===== src/rtl/serial_to_parallel_buffer_pkg.sv =====
// serial_to_parallel_buffer_pkg: shared constants, state encoding and terminator test
package serial_to_parallel_buffer_pkg;
  localparam logic [7:0] CR = 8'h0D;
  localparam logic [7:0] LF = 8'h0A;
  localparam logic [7:0] PAD = 8'h00;
  localparam int MAX_BYTES_DEFAULT = 10;
  typedef enum logic [1:0] {IDLE, COLLECT, DISCARD} state_t;
  function automatic logic is_term(input logic [7:0] b);
    return (b == CR) || (b == LF);
  endfunction
endpackage


===== src/rtl/serial_to_parallel_buffer_inactivity_timer.sv =====
// inactivity_timer: saturating idle counter that pulses expire on the cycle it reaches the limit
module inactivity_timer #(
  parameter int TIMEOUT_CYCLES = 1200000
) (
  input  logic clk,
  input  logic rst_n,
  input  logic clear,
  input  logic enable,
  output logic expire
);
  localparam int W = $clog2(TIMEOUT_CYCLES + 1);
  logic [W-1:0] cnt;
  // expire fires on the edge that would bring the count to the limit; a new byte always wins
  assign expire = enable && !clear && (cnt == W'(TIMEOUT_CYCLES - 1));
  // count idle cycles while enabled, restart on every received byte, hold at the limit
  always_ff @(posedge clk or negedge rst_n) begin
    if (!rst_n) cnt <= '0;
    else if (clear) cnt <= '0;
    else if (enable && cnt != W'(TIMEOUT_CYCLES)) cnt <= cnt + 1'b1;
  end
endmodule


===== src/rtl/serial_to_parallel_buffer.sv =====
// serial_to_parallel_buffer: assembles terminator-delimited UART bytes into a held parallel frame
module serial_to_parallel_buffer
  import serial_to_parallel_buffer_pkg::*;
#(
  parameter int MAX_BYTES = MAX_BYTES_DEFAULT,
  parameter int TIMEOUT_CYCLES = 1200000
) (
  input  logic                   clk,
  input  logic                   rst_n,
  input  logic                   rx_valid,
  input  logic [7:0]             rx_byte,
  input  logic                   frame_ready,
  output logic                   frame_valid,
  output logic [8*MAX_BYTES-1:0] frame_data,
  output logic [3:0]             frame_len,
  output logic                   buffer_active,
  output logic                   overflow_err,
  output logic                   lost_err
);
  localparam int CW = $clog2(MAX_BYTES + 1);
  localparam logic [8*MAX_BYTES-1:0] EMPTY = {MAX_BYTES{PAD}};
  state_t state, state_n;
  logic [CW-1:0] count, count_n;
  logic [8*MAX_BYTES-1:0] work, work_n, first_byte;
  logic term, expire, complete, overflow_n;
  assign term = is_term(rx_byte);
  assign first_byte = {rx_byte, {(MAX_BYTES-1){PAD}}};
  assign buffer_active = state != IDLE;
  inactivity_timer #(.TIMEOUT_CYCLES(TIMEOUT_CYCLES)) u_timer (
    .clk(clk), .rst_n(rst_n), .clear(rx_valid), .enable(buffer_active), .expire(expire)
  );
  // assembly FSM: next state, working register and completion/overflow decisions
  always_comb begin
    state_n = state;
    count_n = count;
    work_n = work;
    complete = 1'b0;
    overflow_n = 1'b0;
    case (state)
      IDLE: if (rx_valid && !term) begin
        work_n = first_byte;
        count_n = CW'(1);
        state_n = COLLECT;
      end
      COLLECT: if (expire || (rx_valid && (term || count == CW'(MAX_BYTES)))) begin
        complete = rx_valid && term;
        overflow_n = rx_valid && !term;
        state_n = overflow_n ? DISCARD : IDLE;
        work_n = EMPTY;
        count_n = '0;
      end else if (rx_valid) begin
        work_n = work | (first_byte >> (8 * count));
        count_n = count + 1'b1;
      end
      DISCARD: if (expire || (rx_valid && term)) state_n = IDLE;
      default: state_n = IDLE;
    endcase
  end
  // assembly state and working register
  always_ff @(posedge clk or negedge rst_n) begin
    if (!rst_n) begin
      state <= IDLE;
      count <= '0;
      work <= EMPTY;
    end else begin
      state <= state_n;
      count <= count_n;
      work <= work_n;
    end
  end
  // output holding register with handshake and error pulses
  always_ff @(posedge clk or negedge rst_n) begin
    if (!rst_n) begin
      frame_valid <= 1'b0;
      frame_data <= EMPTY;
      frame_len <= '0;
      overflow_err <= 1'b0;
      lost_err <= 1'b0;
    end else begin
      overflow_err <= overflow_n;
      lost_err <= complete && frame_valid && !frame_ready;
      if (complete && (!frame_valid || frame_ready)) begin
        frame_valid <= 1'b1;
        frame_data <= work;
        frame_len <= 4'(count);
      end else if (frame_ready) frame_valid <= 1'b0;
    end
  end
endmodule


===== config.mk =====
export PLATFORM = asap7
export DESIGN_NAME = serial_to_parallel_buffer
export DESIGN_NICKNAME = d
export VERILOG_FILES = /design/src/rtl/serial_to_parallel_buffer_pkg.sv /design/src/rtl/serial_to_parallel_buffer_inactivity_timer.sv /design/src/rtl/serial_to_parallel_buffer.sv
export SDC_FILE = /design/constraint.sdc
export NUM_CORES = 1
export LEC_CHECK = 0
export BUFFER_PORTS_ARGS = -buffer_cell BUFx2_ASAP7_75t_R
export CORE_MARGIN = 2.5
export CORE_UTILIZATION = 44
export CORNER = BC
export CTS_CLUSTER_DIAMETER = 15
export DETAILED_ROUTE_END_ITERATION = 6
export GPL_TIMING_DRIVEN = 0
export PLACE_DENSITY = 0.71
export SYNTH_ARGS = -nofsm -noshare
export SYNTH_HDL_FRONTEND = slang
export SYNTH_SLANG_ARGS = --single-unit

===== constraint.sdc =====
# times in ps, capacitances in fF
create_clock -name clk -period 450 [get_ports clk]
set_input_delay 90 -clock clk [delete_from_list [all_inputs] [get_ports clk]]
set_output_delay 90 -clock clk [all_outputs]
set_load 2 [all_outputs]

==> After elaboration in Yosys (flattened, before gate mapping) <==
Cells that the tools add are included.
{ "totals": {"ff_bits": 194, "inputBits": 12, "output_inout_bits": 88, "elab_cells": 70} }
{ "classes": {"addsub": 2, "eq_ne": 11, "shifts": 1, "mux": 21, "n_bitwise": 1, "n_reduce_logical": 25} }
{ "ops": {"columns": ["op", "n"], "rows": [
  ["80-bit two-way mux", 3],
  ["80-bit one-hot mux with 2 select lines", 1],
  ["80-bit OR", 1],
  ["80-bit by 7-bit >> shifter with 80-bit output", 1],
  ["21-bit two-way mux", 2],
  ["21-bit by 1-bit adder with 21-bit output, second input constant", 1],
  ["21-bit equality test, second input constant", 1],
  ["21-bit inequality test, second input constant", 1],
  ["8-bit by 4-bit equality test with 1-bit output, second input constant", 2],
  ["4-bit two-way mux", 3],
  ["1-bit logical AND", 9],
  ["2-bit two-way mux", 4],
  ["4-bit one-hot mux with 2 select lines", 1],
  ["2-bit nonzero test", 4],
  ["1-bit two-way mux", 6],
  ["2-bit inequality test, second input constant", 3],
  ["2-bit one-hot mux with 3 select lines", 1],
  ["3-bit AND reduction", 2],
  ["1-bit logical OR", 5],
  ["4-bit by 1-bit adder with 4-bit output, second input constant", 1],
  ["4-bit equality test, second input constant", 1],
  ["1-bit zero test", 4],
  ["3-bit inequality test, second input constant", 1],
  ["2-bit by 1-bit equality test with 1-bit output, second input constant", 1],
  ["other kinds (2)", 2]
]} }

==> Logic depth before layout (Yosys ltp) <==
Gate-level depths: netlist (run 1).
{ "depth": {"word_depth": 9, "depth_mapped": 11, "depth_no_buf": 7} }

==> By module <==
Synthesis (run 1) repeated with hierarchy kept, for this count alone.
{ "hier_totals": {"hier_cells": 846, "area_unflattened_um2": 133.801} }
{ "modules_own_cells": {"columns": ["module", "instances", "cells_per_inst", "area_each_um2", "seq_area_each_um2"], "rows": [
  ["serial_to_parallel_buffer", 1, 726, 116.319, 65.581],
  ["inactivity_timer", 1, 120, 17.481, 7.961]
]} }

==> Least setup slack after synthesis (run 1) <==
Ideal clock, no wire load.
{ "synth_path": {"path_type": "input-to-reg", "startpoint": "input port rx_byte[7]", "endpoint": "register count[1]", "setup_time_ps": 14.8, "arrival_time_ps": 269.9, "required_time_ps": 435.2, "setup_slack_ps": 165.2, "cell_stages": 8, "path_buffers": 2, "path_cell_list": "OR3x1 OR4x1 AO21x1 OA211x2 BUFx2 NAND2x1 BUFx3 AND3x1"} }
{ "synth_via": {"elab_chain_len": 7, "word_cells_on_any_way": 13, "classes_between": "4 x eq/ne; 2 x mux; 7 x reduce/logical"} }
{ "synth_rtl": {"columns": ["element", "line", "rtl"], "rows": [
  ["start, declared", "serial_to_parallel_buffer.sv:11", "input logic [7:0] rx_byte,"],
  ["8-bit by 4-bit equality test with 1-bit output", "serial_to_parallel_buffer_pkg.sv:9", "return (b == CR) || (b == LF);"],
  ["1-bit logical OR (*)", "serial_to_parallel_buffer_pkg.sv:9", null],
  ["1-bit logical OR", "serial_to_parallel_buffer.sv:45", "COLLECT: if (expire || (rx_valid && (term || count == CW'(MAX_BYTES)))) begin"],
  ["1-bit logical AND", "serial_to_parallel_buffer.sv:45", null],
  ["1-bit logical OR", "serial_to_parallel_buffer.sv:45", null],
  ["3-bit inequality test (no source line) / 4-bit two-way mux (equally long branches)", null, null],
  ["3-bit AND reduction (no source line) / 4-bit one-hot mux with 2 select lines (equally long branches)", null, null],
  ["end signal, assigned", "serial_to_parallel_buffer.sv:67", "count <= count_n;"],
  ["end, declared", "serial_to_parallel_buffer.sv:23", "logic [CW-1:0] count, count_n;"]
]} }
Every way passes the cells marked *; elsewhere a longest branch is shown, timed or not.
A chain may end at the register's enable or synchronous reset.

==> Worst setup path after layout (run 1) <==
{ "layout_path": {"startpoint": "register state[1]", "endpoint": "register work[47]"} }
{ "layout_via": {"elab_chain_len": 6, "word_cells_on_any_way": 12, "classes_between": "3 x eq/ne; 2 x mux; 7 x reduce/logical"} }
{ "layout_rtl": {"columns": ["element", "line", "rtl"], "rows": [
  ["start, declared", "serial_to_parallel_buffer.sv:22", "state_t state, state_n;"],
  ["start signal, assigned", "serial_to_parallel_buffer.sv:66", "state <= state_n;"],
  ["2-bit nonzero test", "serial_to_parallel_buffer.sv:28", "assign buffer_active = state != IDLE;"],
  ["1-bit logical AND (2 in a row)", "serial_to_parallel_buffer_inactivity_timer.sv:14", "assign expire = enable && !clear && (cnt == W'(TIMEOUT_CYCLES - 1));"],
  ["1-bit logical OR", "serial_to_parallel_buffer.sv:45", null],
  ["3-bit inequality test (no source line) / 80-bit two-way mux (equally long branches)", null, null],
  ["3-bit AND reduction (no source line) / 80-bit one-hot mux with 2 select lines (equally long branches)", null, null],
  ["end signal, assigned", "serial_to_parallel_buffer.sv:68", "work <= work_n;"],
  ["end, declared", "serial_to_parallel_buffer.sv:24", "logic [8*MAX_BYTES-1:0] work, work_n, first_byte;"]
]} }
Several ways; a longest one is shown, not always the timed one.

==> results of run 1 <==
-- flip-flops by register name (all words and copies together), names as in the netlist --
name,flops
u_timer.cnt,21
overflow_err,1
frame_len,4
lost_err,1
work,80
frame_valid,1
frame_data,80
state,2
count,4
-- worst max-delay path, delay by kind of cell, from the launching register on --
kind / cells / cell delay [ps]
and+or+nand+nor: 5 / 142
buffers and inverters: 4 / 64
AOI/OAI and AO/OA: 1 / 11
DFF: 1 / 42
-- placed cells by master, fill, tap and decap left out, types with 2 or more instances in the layout --
master        Yosys  final
BUFx2            44    142
OA211x2           3      3
BUFx4             0      2
BUFx16f           0      2
CKINVDCx6p67      0      3
OA21x2           96     96
TIEHIx1           1    194
OR3x1            90     90
BUFx10            0     16
AO21x1            6      6
OR2x2            10     10
AND4x1            6      6
NAND3x1           2      2
INVx1           118    118
OR5x1            22     22
NOR2x1            4      4
INVx4             0      4
DFFASRHQNx1     194    194
AO222x2           8      8
AO31x2            2      2
BUFx12f           2      2
NAND2x1         132    132
BUFx3             3      3
AND2x2           12     12
AND3x1           46     46
INVx5             0      4
AND2x4            2      2
XOR2x2            3      3
AOI21x1          67     67
OAI21x1           3      3
OR4x1            10     10
BUFx6f           10     10
-- logic make-up (layout without fill, tap and decap cells) --
logic type / count (synthesis) / after routing / synth area share [%]
AOI/OAI and AO/OA: 187 / 187 / 15.4
xor gates and xnor gates: 4 / 4 / 0.469
buffers and inverters: 179 / 312 / 7.88
DFF: 194 / 194 / 53.7
other: 1 / 194 / 0.0320
and+or+nand+nor: 338 / 338 / 22.5
-- final cells by class --
class	instances	area (sq um)
multi-input combinational	529	52.5
buffer	60	5.57
clock inverter	13	2.20
fill	1569	140
tie	194	8.49
clock buffer	19	3.78
tap	128	3.73
inverter	119	5.22
sequential	194	73.5
timing repair buffer	101	7.89
-- stage by stage --
step | hold WS [ps] | setup WS (ps) | power [W]
global placement | 40.6 | 109 | 0.00155
finish | 33.8 | 170 | 0.00207
CTS | 40.4 | 173 | 0.00208
global route | 37.5 | 164 | 0.00214
detailed placement | 40.9 | 127 | 0.00156
floorplan | 39.6 | 165 | 0.00141
-- cell usage after synthesis (all sizes together) --
master,n,share of area (%)
OR3,91,5.8
AND2,14,0.98
OA31,1,0.16
OAI21,3,0.26
TIEHI,1,0.032
BUF,60,4.1
XNOR2,1,0.12
AO222,8,1.0
AOI221,1,0.15
NAND2,132,8.4
OA21,96,7.2
AND3,46,2.9
INV,119,3.8
DFFASRHQN,194,54
OR4,10,0.75
OR2,10,0.64
XOR2,3,0.35
AO31,2,0.34
AND4,6,0.45
OA211,3,0.26
OR5,22,1.9
NAND3,2,0.23
NOR2,4,0.26
AO21,6,0.38
AOI21,67,5.7
AND5,1,0.085
-- layer usage --
| metal | routed length (microns) | track usage [%] | up-vias |
|---|---|---|---|
| M1 | - | - | 3431 |
| M4 | 267 | 2.28 | 96 |
| M3 | 1330 | 12.6 | 517 |
| M2 | 1070 | 15.3 | 5152 |
| M5 | 96 | 1.79 | 2 |
| M6 | 0 | 0 | 2 |
| M7 | 0 | 0 | - |
-- power groups by stage --
stage | clock [W] | sequential, W | combinational [W]
2_1_floorplan | 0 | 0.000818 | 0.000589
3_3_place_gp | 0 | 0.000832 | 0.000720
3_5_place_dp | 0 | 0.000832 | 0.000728
4_1_cts | 0.000530 | 0.000820 | 0.000730
5_1_grt | 0.000548 | 0.000828 | 0.000764
6_report | 0.000524 | 0.000819 | 0.000726
-- worst min path at each step --
stage,from,to
floorplan,work[0],work[0]
global placement,work[6],work[6]
detailed placement,work[13],work[13]
CTS,rst_n,frame_data[21]
global route,rst_n,frame_data[21]
finish,rst_n,frame_data[21]
==> results.md, run 1 <==
* Run status: complete, no violations
* Critical Path, Cell by Cell: BUFx4f, AND2x4, BUFx6f, OR5x1, OR3x2, AND2x4, BUFx12f, BUFx6f, OR5x1, AOI21x1
* PostCTS Resize Cnt at 0
* Max Transition Viols Final at 0
* Crit Path Class: reg -> reg
* Fmax at around 3600 MHz
* ANT cells at 0
* CTS buffer count at 17
* Internal Power at about 0.0013 W
* Layout cell share with drive strength beyond 1 at 27.1%
* Placed cell area at 157 sq um
* Htree depth at 4
* Setup_tns at 0 ps
* Relative slew slack at about half
* CP max-delay cell: DFFASRHQNx1
* Area of the die at 512 sq um
* Post-layout util at 53.7%
* Worst-case clock buffer depth at 2
* Leakage Power at 79.0 nW
* Row Count at between 60 and 70
* Design area at 163 sq um
* RR Startpoint: state[1]
* Mapped Cells at between 900 and 1,000
* Area growth, synth to finish at 19.0%
* Worst EP arrival at 328 ps
* Routed len/inst at 2.04 microns
* Core Area at 303 sq um
* Post-CTS Setup Bufs at 0
* Via count at between 9,000 and 10,000
* Clock power share at 25.3%
* Post-layout min period at 280 ps
* Unique masters post-synth at 33
* Final Hold Viols at 0
* VDD IR max at 3880 uV
* Skew final at 4.97 ps
* Clock Root Buffer: BUFx4
* RSZ-0062 raised after global routing: no
* Gpl congestion at 0.540
* Post-Syn Area at 137 sq um
* DIE HEIGHT at 22.6 microns
* Switching share of power at 38.1%
* Buffers on Ports at 99
* Worst setup endpoint: work[47]
* Max-Cap Viols at 0
* Synthesized flop and latch total at around 190
* Final cell count without fillers at roughly 1,400
* Startpoint Class: flop
* Cells after DPL at 1,325
* Period utilization at roughly 62%
* Chip width at 22.6 microns
* Yosys Warn Count at 1
* Final Net Count at between 1,000 and 1,500
* Starting DRT DRC Count at 215
* Hold Path Class: in -> async
* Seq pwr share at 39.6%
* Ports at 100
* DR pass1 iterations at 4
* Largest net degree at the start of global routing at 80
* CTS Sinks at approximately 190
* Sequential-to-total area share from yosys stat at between 50% and 60%
* Vias per cell at 6.78
* Gr usage total at 6.54%
* Initial core utilization at 45.1%
* Pwr Density at 12,700 mW/mm^2
* Required @ worst endpoint at 499 ps
* Part of the power in combinational logic at around a third
* R2R setup slack at 170 ps
* FF-to-FF path depth at 10
* CP max FO at 10
* Worst Setup SP: state[1]
* Mean Syn Cell Area at 0.152 sq um
* WL final at ~2800 microns
* Net Sw Power at around 0.0008 W
* DRC viols at 0
* Routed Antenna Nets at 0
* Global route overflow at 0
* CTS Hold Buffers Added at 0
* Clk Latency, worst-skew pair at 65 ps
* RR Endpoint: work[47]
* Global-route wire length before repair at approximately 4300 microns
* Reg clk slew, reported paths at about 16 ps
* Crit path largest cell delay at 42 ps
* Actual slew at the worst max-slew pin at 157 ps
* Final setup viols at 0
* DPL Wire Length at 2150 microns
* Number of global-route vias before repair at 7,990
* CTS tree: done
* Critical path capture point type: flop
No activity file was read; power rests on OpenSTA's default activity.
==> run 2, diff against run 1 <==
Clock period 450 ps to 270 ps, I/O delays scaled along.
==> results.md, run 2 (synthesis gave the netlist of run 1 again) <==
* Hold Path Class: in -> async (unchanged)
* Layout cell share with drive strength beyond 1 at 27.3% (was 27.1%)
* Area of the die at 512 sq um (unchanged)
* Critical path capture point type: flop (unchanged)
* Initial core utilization at 45.1% (unchanged)
* Vias per cell at 6.79 (was 6.78)
* DIE HEIGHT at 22.6 microns (unchanged)
* M3 routed WL at 1340 microns (was 1330 microns)
* Pwr Density at 21,300 mW/mm^2 (was 12,700 mW/mm^2)
* Area growth, synth to finish at 19.6% (was 19.0%)
* Chip width at 22.6 microns (unchanged)
* Starting DRT DRC Count at 215 (unchanged)
* Reg clk slew, reported paths at 16 ps (about the same)
* Largest net degree at the start of global routing at 80 (unchanged)
* Global route overflow at 0 (unchanged)
* Clock Root Buffer: BUFx4 (unchanged)
* WL final at 2790 microns (was 2760 microns)
* Htree depth at 4 (unchanged)
* Relative slew slack at 47.7% (was 50.8%)
* CP max FO at 10 (unchanged)
* Routed Antenna Nets at 0 (unchanged)
* Actual slew at the worst max-slew pin at 167 ps (was 157 ps)
* Leakage Power at 80.0 nW (was 79.0 nW)
* Most frequent cells in the layout: 194 x DFFASRHQNx1, 194 x TIEHIx1, 141 x BUFx2, 132 x NAND2x1, 118 x INVx1 (was 194 x DFFASRHQNx1, 194 x TIEHIx1, 142 x BUFx2, 132 x NAND2x1, 118 x INVx1)
* Placed cell area at 157 sq um (unchanged)
* Core Area at 303 sq um (unchanged)
* CTS Sinks at 194 (unchanged)
* Routed len/inst at 2.05 microns (was 2.04 microns)
* Gr usage total at 6.57% (was 6.54%)
* CTS Hold Buffers Added at 0 (unchanged)
* Row Count at 64 (unchanged)
* Startpoint Class: flop (unchanged)
* Gpl congestion at 0.540 (unchanged)
* RSZ-0062 raised after global routing: no (unchanged)
* Clk Latency, worst-skew pair at 67 ps (was 65 ps)
* Final Net Count at 1,232 (was 1,228)
* Largest regs: frame_data: 80 flops, work: 80 flops, u_timer.cnt: 21 flops (unchanged)
* Buffers on Ports at 99 (unchanged)
* Skew final at 6.11 ps (was 4.97 ps)
* M2 wire length at 1090 microns (was 1070 microns)
* CTS buffer count at 17 (unchanged)
* DPL Wire Length at 2150 microns (unchanged)
* Max-Cap Viols at 0 (unchanged)
* Final Hold Viols at 1 (was 0)
* FILL cells at 1,569 (unchanged)
* Final setup viols at 0 (unchanged)
* Run status: finished with violations (was complete, no violations)
* Period utilization at 98.9% (was 62.1%)
* Number of global-route vias before repair at 8,016 (was 7,990)
* VDD IR max at 6520 uV (was 3880 uV)
* Hold WS at -2.49 ps (was 33.8 ps)
* Max Transition Viols Final at 0 (unchanged)
* CTS tree: done (unchanged)
* M4 WL at 260 microns (was 267 microns)
* ANT cells at 0 (unchanged)
* Fmax at 3740 MHz (was 3580 MHz)
* Global-route wire length before repair at 4340 microns (was 4330 microns)
* DRC viols at 0 (unchanged)
* Design area at 164 sq um (was 163 sq um)
* Worst-case clock buffer depth at 2 (unchanged)
* Post-layout min period at 267 ps (was 280 ps)
* DR pass1 iterations at 4 (unchanged)
* Worst EP arrival at 316 ps (was 328 ps)
* Failing checks: hold timing
* Required @ worst endpoint at 319 ps (was 499 ps)
* Via count at 9,239 (was 9,200)
* Crit Path Class: reg -> reg (unchanged)
* Ports at 100 (unchanged)
run 2: what timing repair did:
| action | CTS | global route |
|---|---|---|
| gates cloned | 0 | 0 |
| resized for setup | 0 | 3 |
| pin swaps | 1 | 3 |
| endpoints found under the setup margin | 17 | 54 |
| setup buffers | 2 | 3 |
run 2: path summary, 6_finish.rpt:
path	cells past startpoint	startpoint	end	slack, ps
max in group asynchronous	2	rst_n	work[31]	162
min in group clk	3	frame_ready	lost_err	6
setup reg to reg	9	u_timer.cnt[0]	work[47]	3
hold / removal	1	rst_n	frame_data[21]	-2
hold reg to reg	1	work[51]	work[51]	41
setup / recovery	9	u_timer.cnt[0]	work[47]	3
run 2: layout make-up:
type,instances,area [sq um],share of cell area [%]
buffer,59,5.85,3.57
tie,194,8.49,5.18
multi-input combinational,529,52.5,32.1
inverter,119,5.22,3.19
sequential,194,73.5,44.9
timing repair buffer,106,8.38,5.12
clock inverter,13,2.20,1.34
tap,128,3.73,2.28
clock buffer,19,3.78,2.31
run 2: through the flow:
step / utilization, % / setup WS, ps / total power [W] / std cells / setup TNS (ps)
after floorplan: - / 14.2 / 0.00235 / 1096 / 0
after global placement: 51.5 / -34.9 / 0.00259 / 1323 / -5997
after detailed placement: 51.8 / -17.1 / 0.00260 / 1325 / -1767
after CTS: 53.8 / 1.51 / 0.00347 / 1359 / 0
after global routing: 54.0 / 0.415 / 0.00360 / 1361 / 0
final: 54.0 / 2.92 / 0.00348 / 1361 / 0
run 2: power breakdown:
part / total, W / switching [W] / internal, W
combinational: 0.00124 / 0.000685 / 0.000553
sequential: 0.00136 / 0.000190 / 0.00117
clock: 0.000878 / 0.000447 / 0.000431
total: 0.00348 / 0.00132 / 0.00216
run 2: layer usage:
metal	part of all wire, %	track usage (%)	vias to the layer above
M1	-	-	3439
M2	39	15.4	5189
M3	48	12.6	511
M4	9.3	2.28	96
M5	3.6	1.85	2
M6	0	0	2
M7	0	0	-
run 2: worst max-delay path, stage by stage (launching register included):
cell,delay (ps)
DFFASRHQNx1,39
BUFx3,19
OR4x1,29
OR5x1,39
OR3x2,29
AND2x4,18
BUFx12f,14
BUFx6f,16
OR5x1,33
AOI21x1,11
